File: src/rtl/acc_zero_flag_pkg.sv
// Shared operation encodings and helpers for the zero-flag accumulator.
package acc_zero_flag_pkg;

    localparam logic [1:0] OPC_NOP  = 2'b00;
    localparam logic [1:0] OPC_LOAD = 2'b01;
    localparam logic [1:0] OPC_ADD  = 2'b10;
    localparam logic [1:0] OPC_SUB  = 2'b11;

    typedef enum logic [1:0] {
        OP_NOP  = OPC_NOP,
        OP_LOAD = OPC_LOAD,
        OP_ADD  = OPC_ADD,
        OP_SUB  = OPC_SUB
    } op_e;

    function automatic logic is_arith(op_e op);
        return (op == OP_ADD) || (op == OP_SUB);
    endfunction

endpackage

File: src/rtl/acc_zero_flag_if.sv
// Request/result bus of the zero-flag accumulator; master drives ops, slave is the datapath.
interface acc_zero_flag_if #(
    parameter int width    = 8,
    parameter int cntWidth = 16
);
    logic                InValid;
    logic                InReady;
    logic [1:0]          Op;
    logic [width-1:0]    D;
    logic                CI;
    logic                OutValid;
    logic                OutReady;
    logic [width-1:0]    Result;
    logic                Z;
    logic                CO;
    logic                ZS;
    logic                ClrSticky;
    logic [cntWidth-1:0] Count;

    modport master (
        output InValid, Op, D, CI, OutReady, ClrSticky,
        input  InReady, OutValid, Result, Z, CO, ZS, Count
    );

    modport slave (
        input  InValid, Op, D, CI, OutReady, ClrSticky,
        output InReady, OutValid, Result, Z, CO, ZS, Count
    );
endinterface

File: src/rtl/SumZeroDet.sv
// Constant-time detector for (a + b + ci) mod 2^width == 0, without forming the sum.
module SumZeroDet #(
    parameter int width = 8
) (
    input  logic [width-1:0] a_i,
    input  logic [width-1:0] b_i,
    input  logic             ci_i,
    output logic             z_o
);
    logic [width-1:0] prop;
    logic [width-1:0] need;

    // A zero sum forces carry-in(i) == a^b at bit i, hence carry-out(i) == a|b.
    assign prop = a_i ^ b_i;
    assign need = {a_i[width-2:0] | b_i[width-2:0], ci_i};
    assign z_o  = &(~(prop ^ need));
endmodule

File: src/rtl/acc_zero_flag.sv
// Handshaked accumulator with a predicted zero flag, sticky zero and saturating op counter.
module acc_zero_flag
    import acc_zero_flag_pkg::*;
#(
    parameter int width    = 8,
    parameter int cntWidth = 16
) (
    input  logic           clk_i,
    input  logic           rst_i,
    acc_zero_flag_if.slave bus
);
    op_e                 op;
    logic                in_ready;
    logic                accept;
    logic [width-1:0]    op_a;
    logic [width-1:0]    op_b;
    logic                op_ci;
    logic [width:0]      sum;
    logic                det_z;

    logic [width-1:0]    acc_q, acc_d;
    logic                z_q, z_d;
    logic                co_q, co_d;
    logic                valid_q, valid_d;
    logic                zs_q, zs_d;
    logic [cntWidth-1:0] cnt_q, cnt_d;

    assign op       = op_e'(bus.Op);
    assign in_ready = ~valid_q | bus.OutReady;
    assign accept   = bus.InValid & in_ready;

    // NOP and LOAD route through the same adder/detector with zero addends.
    always_comb begin
        op_a  = acc_q;
        op_b  = '0;
        op_ci = 1'b0;
        case (op)
            OP_NOP:  ;
            OP_LOAD: op_a = bus.D;
            OP_ADD: begin
                op_b  = bus.D;
                op_ci = bus.CI;
            end
            OP_SUB: begin
                op_b  = ~bus.D;
                op_ci = bus.CI;
            end
            default: ;
        endcase
    end

    assign sum = {1'b0, op_a} + {1'b0, op_b} + {{width{1'b0}}, op_ci};

    SumZeroDet #(
        .width(width)
    ) u_det (
        .a_i  (op_a),
        .b_i  (op_b),
        .ci_i (op_ci),
        .z_o  (det_z)
    );

    always_comb begin
        acc_d   = acc_q;
        z_d     = z_q;
        co_d    = co_q;
        valid_d = valid_q;
        zs_d    = zs_q;
        cnt_d   = cnt_q;
        if (accept) begin
            acc_d   = sum[width-1:0];
            z_d     = det_z;
            co_d    = is_arith(op) & sum[width];
            valid_d = 1'b1;
            if (~&cnt_q) begin
                cnt_d = cnt_q + cntWidth'(1);
            end
        end else if (bus.OutReady) begin
            valid_d = 1'b0;
        end
        // A zero result arriving in the same cycle as a clear keeps the flag set.
        if (accept && det_z) begin
            zs_d = 1'b1;
        end else if (bus.ClrSticky) begin
            zs_d = 1'b0;
        end
    end

    always_ff @(posedge clk_i) begin
        if (rst_i) begin
            acc_q   <= '0;
            z_q     <= 1'b0;
            co_q    <= 1'b0;
            valid_q <= 1'b0;
            zs_q    <= 1'b0;
            cnt_q   <= '0;
        end else begin
            acc_q   <= acc_d;
            z_q     <= z_d;
            co_q    <= co_d;
            valid_q <= valid_d;
            zs_q    <= zs_d;
            cnt_q   <= cnt_d;
        end
    end

    assign bus.InReady  = in_ready;
    assign bus.OutValid = valid_q;
    assign bus.Result   = acc_q;
    assign bus.Z        = z_q;
    assign bus.CO       = co_q;
    assign bus.ZS       = zs_q;
    assign bus.Count    = cnt_q;
endmodule
File: src/flat_wrapper.sv
// flat-port wrapper written by rule: the top's interface ports become plain ports
module acc_zero_flag_flat import acc_zero_flag_pkg::*;
#(
    parameter int width    = 8,
    parameter int cntWidth = 16
)
  (clk_i, rst_i, bus_InValid, bus_Op, bus_D, bus_CI, bus_OutReady, bus_ClrSticky, bus_InReady, bus_OutValid, bus_Result, bus_Z, bus_CO, bus_ZS, bus_Count);
  acc_zero_flag_if #(.width(width), .cntWidth(cntWidth)) bus_i ();
  input  logic clk_i;
  input  logic rst_i;
  input wire logic [$bits(bus_i.InValid)-1:0] bus_InValid;
  input wire logic [$bits(bus_i.Op)-1:0] bus_Op;
  input wire logic [$bits(bus_i.D)-1:0] bus_D;
  input wire logic [$bits(bus_i.CI)-1:0] bus_CI;
  input wire logic [$bits(bus_i.OutReady)-1:0] bus_OutReady;
  input wire logic [$bits(bus_i.ClrSticky)-1:0] bus_ClrSticky;
  output wire logic [$bits(bus_i.InReady)-1:0] bus_InReady;
  output wire logic [$bits(bus_i.OutValid)-1:0] bus_OutValid;
  output wire logic [$bits(bus_i.Result)-1:0] bus_Result;
  output wire logic [$bits(bus_i.Z)-1:0] bus_Z;
  output wire logic [$bits(bus_i.CO)-1:0] bus_CO;
  output wire logic [$bits(bus_i.ZS)-1:0] bus_ZS;
  output wire logic [$bits(bus_i.Count)-1:0] bus_Count;
  assign bus_i.InValid = bus_InValid;
  assign bus_i.Op = bus_Op;
  assign bus_i.D = bus_D;
  assign bus_i.CI = bus_CI;
  assign bus_i.OutReady = bus_OutReady;
  assign bus_i.ClrSticky = bus_ClrSticky;
  assign bus_InReady = bus_i.InReady;
  assign bus_OutValid = bus_i.OutValid;
  assign bus_Result = bus_i.Result;
  assign bus_Z = bus_i.Z;
  assign bus_CO = bus_i.CO;
  assign bus_ZS = bus_i.ZS;
  assign bus_Count = bus_i.Count;
  acc_zero_flag #(.width(width), .cntWidth(cntWidth)) u_core (.clk_i(clk_i), .rst_i(rst_i), .bus(bus_i));
endmodule
File: config.mk
export PLATFORM = asap7
export DESIGN_NAME = acc_zero_flag_flat
export DESIGN_NICKNAME = d
export VERILOG_FILES = /design/src/rtl/acc_zero_flag_pkg.sv /design/src/rtl/acc_zero_flag_if.sv /design/src/rtl/SumZeroDet.sv /design/src/rtl/acc_zero_flag.sv /design/src/flat_wrapper.sv
export SDC_FILE = /design/constraint.sdc
export NUM_CORES = 1
export LEC_CHECK = 0
export ABC_AREA = 1
export BUFFER_PORTS_ARGS = -buffer_cell BUFx2_ASAP7_75t_R
export CAP_MARGIN = 20
export CORE_AREA = 2 2 10.8 11
export CORNER = TC
export DETAILED_ROUTE_END_ITERATION = 8
export DIE_AREA = 0 0 12.8 13
export GPL_TIMING_DRIVEN = 1
export PLACE_DENSITY = 0.75
export SLEW_MARGIN = 5
export SYNTH_ARGS = -nofsm -noshare
export SYNTH_HDL_FRONTEND = slang
export SYNTH_SLANG_ARGS = --single-unit
File: constraint.sdc
# times in ps, capacitances in fF
create_clock -name clk_i -period 390 [get_ports clk_i]
set_input_delay 78 -clock clk_i [delete_from_list [all_inputs] [get_ports clk_i]]
set_output_delay 78 -clock clk_i [all_outputs]
set_load 1 [all_outputs]
* After elaboration in Yosys (flattened, before gate mapping)
Index checks and enable logic that the tools add are counted.
Operators by class: $add $sub $neg 3, equality and inequality tests 3, muxes and demuxes 7, bitwise operators 10, reductions and logical operators 8
Operators with widths (count):
- $add A16 B1 Y16 const B | 1
- $not A8 Y8 | 2
- $pmux W8 S2 | 1
- $reduce_and A16 Y1 | 1
- $xor A8 B8 Y8 | 2
- $add A8 B8 Y9 | 1
- $add A9 B1 Y9 | 1
- $mux W8 | 1
- $reduce_and A8 Y1 | 1
- $or A7 B7 Y7 | 1
- $mux W1 | 5
- $eq A2 B2 Y1 const B | 2
- $reduce_bool A2 Y1 | 2
- $and A1 B1 Y1 | 2
- $eq A2 B1 Y1 const B | 1
- $not A1 Y1 | 2
- $reduce_and A2 Y1 | 1
- $reduce_or A2 Y1 | 1
- $logic_and A1 B1 Y1 | 1
- $logic_or A1 B1 Y1 | 1
- $or A1 B1 Y1 | 1
Storage, ports and cells: bits in registers 28, bits of input ports 16

* Logic depth before layout (Yosys ltp)
Gate-level depths: netlist of run 1.
depth after elaboration 8, depth in mapped cells 14, depth with buffers taken out 13

* By module
A second synthesis of run 1 with hierarchy kept.
Unflattened totals: cell total of the unflattened synthesis 340, area, all modules 39.381 µm²
By module, submodules not included:
- acc_zero_flag | instances 1, cells an instance 310, area each 35.254 µm², sequential area each 8.165 µm²
- SumZeroDet | instances 1, cells an instance 30, area each 4.126 µm², sequential area each 0.000 µm²

* Worst setup path after synthesis of run 1
Ideal clock, no wire load.
kind input to register, from input bus_Op[1], to register u_core.acc_q[4] (netlist: u_core.bus.Result[4]), library setup time 18.4 ps, arrival 369.2 ps, slack 2.4 ps, stages 13, path buffers 1, path through BUFx6f -> INVx4 -> NAND2x2 -> NAND2x1 -> OA21x2 -> INVx1 -> FAx1 -> INVx1 -> FAx1 -> NOR2x1 -> AO21x1 -> XOR2x2 -> OA21x2
On the way: cells in the longest elaborated chain, start to end 4
Ends and longest elaborated chain:
- start, declared | RTL line flat_wrapper.sv:12 | input wire logic [$bits(bus_i.Op)-1:0] bus_Op;
- $eq A2 B2 Y1 or $eq A2 B1 Y1 (tied branches) | RTL line acc_zero_flag.sv:37 | case (op)
- $pmux W8 S2, or another cell as far along | RTL line acc_zero_flag.sv:37
- $add A8 B8 Y9 or $mux W1 (tied branches) | RTL line acc_zero_flag.sv:52, acc_zero_flag.sv:37
- $add A9 B1 Y9 * | RTL line acc_zero_flag.sv:52 | assign sum = {1'b0, op_a} + {1'b0, op_b} + {{width{1'b0}}, op_ci};
- end signal, assigned | RTL line acc_zero_flag.sv:91 | acc_q <= '0;
- end signal, assigned | RTL line acc_zero_flag.sv:98 | acc_q <= acc_d;
- end, declared | RTL line acc_zero_flag.sv:21 | logic [width-1:0] acc_q, acc_d;
Mark *: on every way between the ends. The rest lies on a longest branch, timed or not. A chain may end at the register's enable or synchronous reset.

* Worst setup path after layout of run 1
from register u_core.cnt_q[0] (netlist: u_core.bus.Count[0]), to register u_core.cnt_q[9] (netlist: u_core.bus.Count[9])
On the way: cells in the longest elaborated chain, start to end 3
Ends and longest elaborated chain:
- start, declared | RTL line acc_zero_flag.sv:26 | logic [cntWidth-1:0] cnt_q, cnt_d;
- start signal, assigned | RTL line acc_zero_flag.sv:103 | cnt_q <= cnt_d;
- parallel branches: the longest is 3 deep, another holds $add A16 B1 Y16
Parallel ways; which one is timed is not known.

==> metrics.csv, run 1 <==
metric,value,unit
status,completed,
cts_resized,0,
dpl_cell_area,43.1,sq um
tritoncts,built,
worstSetupPathType,reg -> reg,
grt_pass1_vias,2544,
syn_to_final_growth,15.6,%
min_path_type,in -> reg,
synthAdderAreaFrac,1.09,%
die_y,13,um
yosys.cell_types.count,33,
timing.final.crit_share,87.1,%
hold_ws,43.0,ps
finalInstanceArea,43.5,sq um
crit_path_end_kind,register,
clk_path_buf_depth,2,
viasPerCell,5.79,
utilization,57.5,%
cp_max_fo,11,
cts-root-buf,BUFx2,
drc,0,
path_cells,"NOR2x2, NAND2x2, NOR2x2, NAND2x2, NOR2x2, AND3x4, AOI21x1, BUFx3, OAI21x1, AOI21x1",
cts.sinks,28,
dr.pass1.iters,3,
insertion_delay,54,ps
tightest_slew,97.3,ps
grt_use_total,5.09,%
required,428,ps
ios,45,
ir_drop,1.30,mV
wire_per_inst,1.51,um
synth-xor-area-share,10.4,%
final_common_cell,INVx1,
netlist_area,37.6,sq um
insertedDiodeCount,0,
setup_viol,0,
ctsHoldBuffers,0,
timing.final.crit_period,339,ps
finalPower,0.242,mW
drv_slew,0,
syn_nets,343,
synth_compound_area_share,25.7,%
ant_nets,0,
cts_buffers,3,
syn_inst,325,
drt_iter0_drc,37,
p_per_area,5570,nW/um^2
drv_cap,0,
syn_area_per_cell,0.116,sq um
grt_pass1_wl,1130,um
synth-seq-area-share,21.7,%
p_sw,0.0915,mW
crit_arrival,378,ps
max_clock_freq,2950,MHz
grt_max_degree,18,
power.share.clock,15.9,%
vias,2582,
synth_comb_area_leader,simple AND/OR/NAND/NOR gates,
internal_power,0.151,mW
slowest_delay,79,ps
layout-drive-gt1-share,34.8,%
yosys.area_share.simple,30.6,%
power_frac_seq,38.3,%
initial_core_util,49.7,%
p_comb_share,45.9,%
nets,401,
rows,32,
crit_path_top_delay_cell,DFFHQNx1,
setup_ws,50.5,ps
fin_cells,446,
tns,0,ps
synth_ff_type,DFFHQNx1,
slew_headroom,69.6,%
synth-warning-count,1,
dpl_worst_slack,3.86,ps
die_area,166,sq um
placed_cells,442,
port_buffers,44,
die_w,12.8,um
hold_violations,0,
grt_setup_unrepaired,no,
htreeDepth,1,
ys_ff_latch,28,
total_leakage_power,36.6,nW
async_flop_share,0,%
path_clk_slew,46,ps
routed_wl,673,um
final_cell_mix,"INVx1, BUFx2, NAND2x1",
postCtsSetupBuffers,0,
crit_top_cell,NOR2x2,
core,75.6,sq um
grt_overflow,0,
fin_worst_skew,5.34,ps
dp_hpwl,596,um
sw_frac_of_total,37.8,%
cp-start-kind,register,
gp_congestion,0.539,
==> power groups by stage <==
| stage | combinational [mW] | sequential, mW | clock, mW |
|---|---|---|---|
| after floorplan | 0.0939 | 0.0962 | 0 |
| after global placement | 0.111 | 0.0966 | 0 |
| after detailed placement | 0.112 | 0.0966 | 0 |
| after CTS | 0.112 | 0.0927 | 0.0391 |
| after global routing | 0.117 | 0.0930 | 0.0416 |
| final | 0.111 | 0.0927 | 0.0384 |
==> worst max-delay path: cells and delay by family (launching register included) <==
family	cells	cell delay, ps
AND/OR/NAND/NOR	6	128
flip-flops	1	79
buffers and inverters	1	45
AO/OA/AOI/OAI	3	67
==> logic make-up (layout without fill, tap and decap cells) <==
| family | count (synthesis) | in the layout |
|---|---|---|
| compound gates | 87 | 87 |
| xor+xnor | 24 | 24 |
| fa+ha+maj | 2 | 2 |
| buf+inv | 68 | 125 |
| flops | 28 | 28 |
| simple gates | 116 | 116 |
==> final timing paths <==
check,start,to,slack (ps),cells past startpoint
setup / recovery,u_core.bus.Count[0]$_SDFFE_PP0P_,u_core.bus.Count[9]$_SDFFE_PP0P_,51,10
setup reg to reg,u_core.bus.Count[0]$_SDFFE_PP0P_,u_core.bus.Count[9]$_SDFFE_PP0P_,51,10
hold reg to reg,u_core.bus.Count[14]$_SDFFE_PP0P_,u_core.bus.Count[14]$_SDFFE_PP0P_,54,1
hold / removal,bus_ClrSticky,u_core.bus.ZS$_SDFFE_PP0P_,43,3
==> layer usage <==
metal / vias to the layer above / wire length [um] / GRT usage, %
M7: - / 0 / 0
M6: 0 / 0 / 0
M5: 0 / 17 / 1.09
M4: 20 / 56 / 1.88
M3: 82 / 333 / 10.7
M2: 1359 / 267 / 10.9
M1: 1121 / - / -
==> cell type report <==
| type | instances | area [sq um] |
|---|---|---|
| Fill cell | 446 | 32.1 |
| Clock buffer | 4 | 0.335 |
| Tap cell | 64 | 1.87 |
| Sequential cell | 28 | 8.16 |
| Multi-Input combinational cell | 229 | 25.5 |
| Timing Repair Buffer | 60 | 4.61 |
| Inverter | 61 | 3.02 |
==> state kept, by name, indices dropped and copies added, names as in the netlist <==
| name | cells |
|---|---|
| u_core.bus.Result | 8 |
| u_core.bus.ZS | 1 |
| u_core.bus.Count | 16 |
| u_core.bus.CO | 1 |
| u_core.bus.OutValid | 1 |
| u_core.bus.Z | 1 |
==> synthesized netlist by cell type (2+ instances only) <==
master	n	area [sq um]
AND2x2	12	1.05
AND3x1	8	0.700
AO21x1	12	1.05
AOI21x1	39	4.55
BUFx2	2	0.146
BUFx6f	3	0.437
DFFHQNx1	28	8.16
FAx1	2	0.408
INVx1	51	2.23
INVx2	6	0.350
INVx4	2	0.175
NAND2x1	44	3.85
NAND2x2	5	0.729
NAND3x1	6	0.962
NOR2x1	27	2.36
NOR2x2	7	1.02
OA21x2	9	0.919
OAI21x1	26	3.03
OR2x2	2	0.175
XOR2x1	2	0.350
XOR2x2	20	3.21
No activity file was read; power rests on OpenSTA's default activity.
==> inputs of run 2 (changes only) <==
--- a/config.mk
+++ b/config.mk
@@ -13,8 +13,9 @@
 export DETAILED_ROUTE_END_ITERATION = 8
 export DIE_AREA = 0 0 12.8 13
 export GPL_TIMING_DRIVEN = 1
-export PLACE_DENSITY = 0.75
+export PLACE_DENSITY_LB_ADDON = 0.12
 export SLEW_MARGIN = 5
 export SYNTH_ARGS = -nofsm -noshare
 export SYNTH_HDL_FRONTEND = slang
 export SYNTH_SLANG_ARGS = --single-unit
+export TNS_END_PERCENT = 100
==> metrics.csv, run 2 (synthesized netlist as in run 1, its figures left out) <==
metric,value,unit,change
status,completed,,
reg2reg_depth,10,,unchanged
ios,45,,unchanged
fin_worst_skew,6.62,ps,+1.28 ps
nets,400,,-0.25%
wl_m3,327,um,-1.8%
drt-m2-wl,280,um,+4.9%
ant_nets,0,,unchanged
setup_ws,46.4,ps,-4.13 ps
viasPerCell,5.77,,-0.28%
required,432,ps,+4 ps
tritoncts,built,,
crit_arrival,386,ps,+8 ps
tightest_slew,106,ps,+9.02 ps
die_w,12.8,um,unchanged
p_per_area,5540,nW/um^2,-0.64%
vias,2569,,-0.50%
postCtsSetupBuffers,0,,unchanged
clk_path_buf_depth,2,,unchanged
final_cell_mix,"INVx1, BUFx2, NAND2x1",,
worstSetupPathType,reg -> reg,,
largest_reg_flops,16,,unchanged
cp_max_fo,10,,-1
gp_congestion,0.534,,-0.84%
dpl_worst_slack,8.08,ps,+4.22 ps
cts_buffers,3,,unchanged
wl_m4,46,um,-18%
grt_overflow,0,,unchanged
grt_pass1_wl,1150,um,+1.4%
cp-start-kind,register,,
finalPower,0.240,mW,-0.80%
wire_per_inst,1.52,um,+0.67%
dp_hpwl,594,um,-0.30%
dr.pass1.iters,2,,-1
hp-start,bus_ClrSticky,,
initial_core_util,49.7,%,unchanged
core,75.6,sq um,unchanged
rows,32,,unchanged
grt_use_total,5.15,%,+0.061 points
crit_path_end_kind,register,,
drv_slew,0,,unchanged
cts.sinks,28,,unchanged
timing.final.crit_period,344,ps,+4.13 ps
final_common_cell,INVx1,,
die_y,13,um,unchanged
insertion_delay,55,ps,about the same
hold_violations,0,,unchanged
drc,0,,unchanged
regArea,8.16,sq um,unchanged
multiInputGateArea,25.5,sq um,unchanged
crit_start,u_core.bus.Count[0]$_SDFFE_PP0P_,,
port_buffers,44,,unchanged
grt_setup_unrepaired,no,,
setup_viol,0,,unchanged
slew_headroom,66.8,%,-2.8 points
min_path_type,in -> reg,,
cts-root-buf,BUFx2,,
routed_wl,676,um,+0.45%
n_fill_cell,459,,+2.9%
total_leakage_power,36.5,nW,about the same
hold_ws,40.6,ps,-2.40 ps
ir_drop,1.10,mV,-15%
drt_iter0_drc,22,,-41%
die_area,166,sq um,unchanged
layout-drive-gt1-share,34.6,%,-0.17 points
holdPathStages,3,,unchanged
grt_max_degree,19,,+1
path_clk_slew,51,ps,+5 ps
drv_cap,0,,unchanged
max_clock_freq,2910,MHz,-1.2%
r2r-start,u_core.bus.Count[0]$_SDFFE_PP0P_,,
tns,0,ps,unchanged
ctsHoldBuffers,0,,unchanged
cts_resized,0,,unchanged
grt_pass1_vias,2474,,-2.8%
syn_to_final_growth,15.4,%,
timing.final.crit_share,88.1,%,+1.1 points
insertedDiodeCount,0,,unchanged
htreeDepth,1,,unchanged
-- run 2: cell types whose count changed in the layout (fill, tap and decap cells not counted) --
cell,delta
INVx3,+1
BUFx4f,-1
BUFx3,-2
BUFx6f,+1
-- run 2: worst max-delay path, stage by stage, from the launching register on --
cell	delay, ps
DFFHQNx1	80
NOR2x2	25
NAND2x2	19
NOR2x2	15
NAND2x2	18
NOR2x2	16
AND3x4	35
AOI21x1	41
BUFx6f	37
XOR2x2	31
NOR2x1	10
-- run 2: routing by layer --
layer | share of wire [%] | up-vias | GRT usage, %
M4 | 6.8 | 22 | 1.26
M5 | 3.1 | 0 | 1.39
M2 | 41 | 1350 | 11.5
M3 | 48 | 78 | 10.6
M6 | 0 | 0 | 0
M7 | 0 | - | 0
M1 | - | 1119 | -
-- run 2: worst paths after layout --
check                           slack, ps                                 to
worst max-delay path                   46   u_core.bus.Count[0]$_SDFFE_PP0P_
worst min-delay path                   41         u_core.bus.ZS$_SDFFE_PP0P_
worst max register to register         46   u_core.bus.Count[0]$_SDFFE_PP0P_
worst min register to register         53  u_core.bus.Count[14]$_SDFFE_PP0P_
-- run 2: power breakdown --
part | internal [mW] | switching (mW)
Combinational | 0.0489 | 0.0627
Clock | 0.00919 | 0.0268
Sequential | 0.0894 | 0.00325
-- run 2: cell type report --
cell class,count,share of cell area [%]
clock buffer,3,0.504
clock inverter,1,0.168
inverter,61,6.96
multi-input combinational,229,58.7
sequential,28,18.8
tap,64,4.30
timing repair buffer,59,10.6
-- run 2: stage by stage --
| stage | instance area [sq um] | cells | utilization (%) |
|---|---|---|---|
| 2_1_floorplan | 37.6 | 325 | - |
| 3_5_place_dp | 43.1 | 441 | 57.0 |
| 4_1_cts | 43.4 | 445 | 57.4 |
| 6_report | 43.4 | 445 | 57.4 |
| 3_3_place_gp | 43.1 | 441 | 57.0 |
| 5_1_grt | 43.4 | 445 | 57.4 |
==> inputs of run 3 (changes only) <==
--- a/config.mk
+++ b/config.mk
@@ -8,11 +8,11 @@
 export ABC_AREA = 1
 export BUFFER_PORTS_ARGS = -buffer_cell BUFx2_ASAP7_75t_R
 export CAP_MARGIN = 20
-export CORE_AREA = 2 2 10.8 11
+export CORE_AREA = 2 2 11.8 12
 export CORNER = TC
 export DETAILED_ROUTE_END_ITERATION = 8
-export DIE_AREA = 0 0 12.8 13
-export GPL_TIMING_DRIVEN = 1
+export DIE_AREA = 0 0 13.8 14
+export GPL_TIMING_DRIVEN = 0
 export PLACE_DENSITY_LB_ADDON = 0.12
 export SLEW_MARGIN = 5
 export SYNTH_ARGS = -nofsm -noshare
==> metrics.csv, run 3 (synthesized netlist as in run 1, its figures left out) <==
metric,value,unit,change
grt_pass1_vias,2463,,-0.44%
dp_hpwl,622,um,+4.8%
max_clock_freq,2750,MHz,-5.4%
fin_cells,443,,-0.45%
die_area,193,sq um,+16%
clk_path_buf_depth,2,,unchanged
drc,0,,unchanged
dpl_worst_slack,-35.9,ps,-44.0 ps
crit_path_top_delay_cell,FAx1,,
htreeDepth,1,,unchanged
drv_cap,0,,unchanged
tightest_slew,77.2,ps,-29.2 ps
slowest_delay,36,ps,-44 ps
crit_path_end_kind,register,,
viasPerCell,5.74,,-0.60%
worstSetupPathType,in -> reg,,
largest_reg_flops,16,,unchanged
drv_slew,0,,unchanged
vias,2542,,-1.1%
power_frac_seq,39.1,%,+0.5 points
utilization,45.6,%,-12 points
placed_cells,439,,-0.45%
insertion_delay,54,ps,about the same
fin_worst_skew,5.59,ps,-1.03 ps
initial_core_util,39.8,%,-9.9 points
drt_iter0_drc,41,,+86%
p_comb_share,45.8,%,-0.6 points
timing.final.crit_period,363,ps,+19.7 ps
core,94.5,sq um,+25%
setup_viol,0,,unchanged
grt_max_degree,17,,-2
grt_setup_unrepaired,no,,
power.share.clock,15.1,%,about the same
gp_congestion,0.512,,-4.1%
insertedDiodeCount,0,,unchanged
cts_resized,0,,unchanged
postCtsSetupBuffers,0,,unchanged
port_buffers,42,,-4.5%
tritoncts,built,,
path_cells,"BUFx2, BUFx6f, NAND2x1, AND2x2, AO21x1, INVx1, FAx1, INVx1, FAx1, NOR2x1, NAND3x1, NAND2x1, XOR2x2, AOI21x1",,
crit_family,simple AND/OR/NAND/NOR gates,,
hold_violations,0,,unchanged
wire_per_inst,1.61,um,+5.8%
status,completed,,
timing.final.crit_share,93.2,%,+5.1 points
ios,45,,unchanged
ctsHoldBuffers,0,,unchanged
cts.sinks,28,,unchanged
grt_use_total,4.58,%,-0.57 points
dr.pass1.iters,2,,unchanged
final_cell_mix,"INVx1, BUFx2, NAND2x1",,
cts-root-buf,BUFx2,,
die_y,14,um,+7.7%
ant_nets,0,,unchanged
layout-drive-gt1-share,32.9,%,-1.8 points
syn_to_final_growth,14.5,%,
cts_buffers,3,,unchanged
path_clk_slew,50,ps,-2 ps
total_leakage_power,35.8,nW,-1.9%
grt_pass1_wl,1190,um,+3.2%
grt_overflow,0,,unchanged
die_w,13.8,um,+7.8%
rows,36,,+13%
final_common_cell,INVx1,,
routed_wl,712,um,+5.3%
ir_drop,1.63,mV,+48%
cp-start-kind,primary input,,
min_path_type,in -> reg,,
internal_power,0.146,mW,-1.3%
nets,390,,-2.5%
slew_headroom,75.9,%,+9.1 points
p_sw,0.0918,mW,-1.0%
crit_arrival,403,ps,+18 ps
required,430,ps,-2 ps
cp_max_fo,10,,unchanged
sw_frac_of_total,38.7,%,+0.062 points
crit_buf_inv,4,,+3
setup_ws,26.6,ps,-19.7 ps
p_per_area,5520,nW/um^2,-0.36%
[run 3: changes by cell type in the layout (fill, tap and decap cells not counted), sizes merged]
| cell | delta |
|---|---|
| BUF | -10 |
[run 3: worst paths after layout]
check,to,cells past startpoint,slack (ps),start
setup reg to reg,u_core.bus.Result[6]$_SDFFE_PP0P_,12,55,u_core.bus.Result[0]$_SDFFE_PP0P_
hold reg to reg,u_core.bus.Count[14]$_SDFFE_PP0P_,1,53,u_core.bus.Count[14]$_SDFFE_PP0P_
setup / recovery,u_core.bus.Result[6]$_SDFFE_PP0P_,14,27,bus_Op[0]
hold / removal,u_core.bus.Z$_SDFFE_PP0P_,2,37,rst_i
[run 3: cell type report]
cell class | count | area, sq um
Sequential cell | 28 | 8.16
Fill cell | 567 | 51.4
Buffer | 7 | 0.933
Timing Repair Buffer | 42 | 3.06
Clock buffer | 3 | 0.219
Clock inverter | 1 | 0.0729
Tap cell | 72 | 2.10
Multi-Input combinational cell | 229 | 25.5
Inverter | 61 | 3.02
[run 3: routing by layer]
layer	part of all wire [%]	up-vias	global-route usage, %	wire, um
M7	0	-	0	0
M6	0	0	0	0
M5	3.1	0	1.25	22
M4	5.2	22	1.01	37
M3	50	76	9.77	355
M2	42	1345	10.0	297
M1	-	1099	-	-
[run 3: through the flow]
stage | area [sq um] | power (mW) | hold slack (ps) | TNS, ps
2_1_floorplan | 37.6 | 0.190 | 51.4 | 0
6_report | 43.0 | 0.237 | 37.4 | 0
3_5_place_dp | 42.7 | 0.207 | 53.7 | -79.5
3_3_place_gp | 42.7 | 0.207 | 53.5 | -76.8
4_1_cts | 43.0 | 0.240 | 37.2 | 0
5_1_grt | 43.0 | 0.247 | 35.9 | 0
[run 3: worst register-to-register path, delay by kind of cell, from the launching register on]
| kind | cells | stage delay [ps] |
|---|---|---|
| AOI/OAI and AO/OA | 2 | 37 |
| buffers and inverters | 3 | 53 |
| DFF | 1 | 59 |
| adders and majority gates | 2 | 60 |
| xor gates and xnor gates | 1 | 28 |
| and+or+nand+nor | 4 | 85 |
[run 3: power groups by stage]
stage	Combinational, mW	Clock (mW)	Sequential [mW]
floorplan	0.0939	0	0.0962
global placement	0.110	0	0.0969
detailed placement	0.111	0	0.0968
CTS	0.111	0.0366	0.0929
global route	0.116	0.0386	0.0932
finish	0.109	0.0358	0.0928
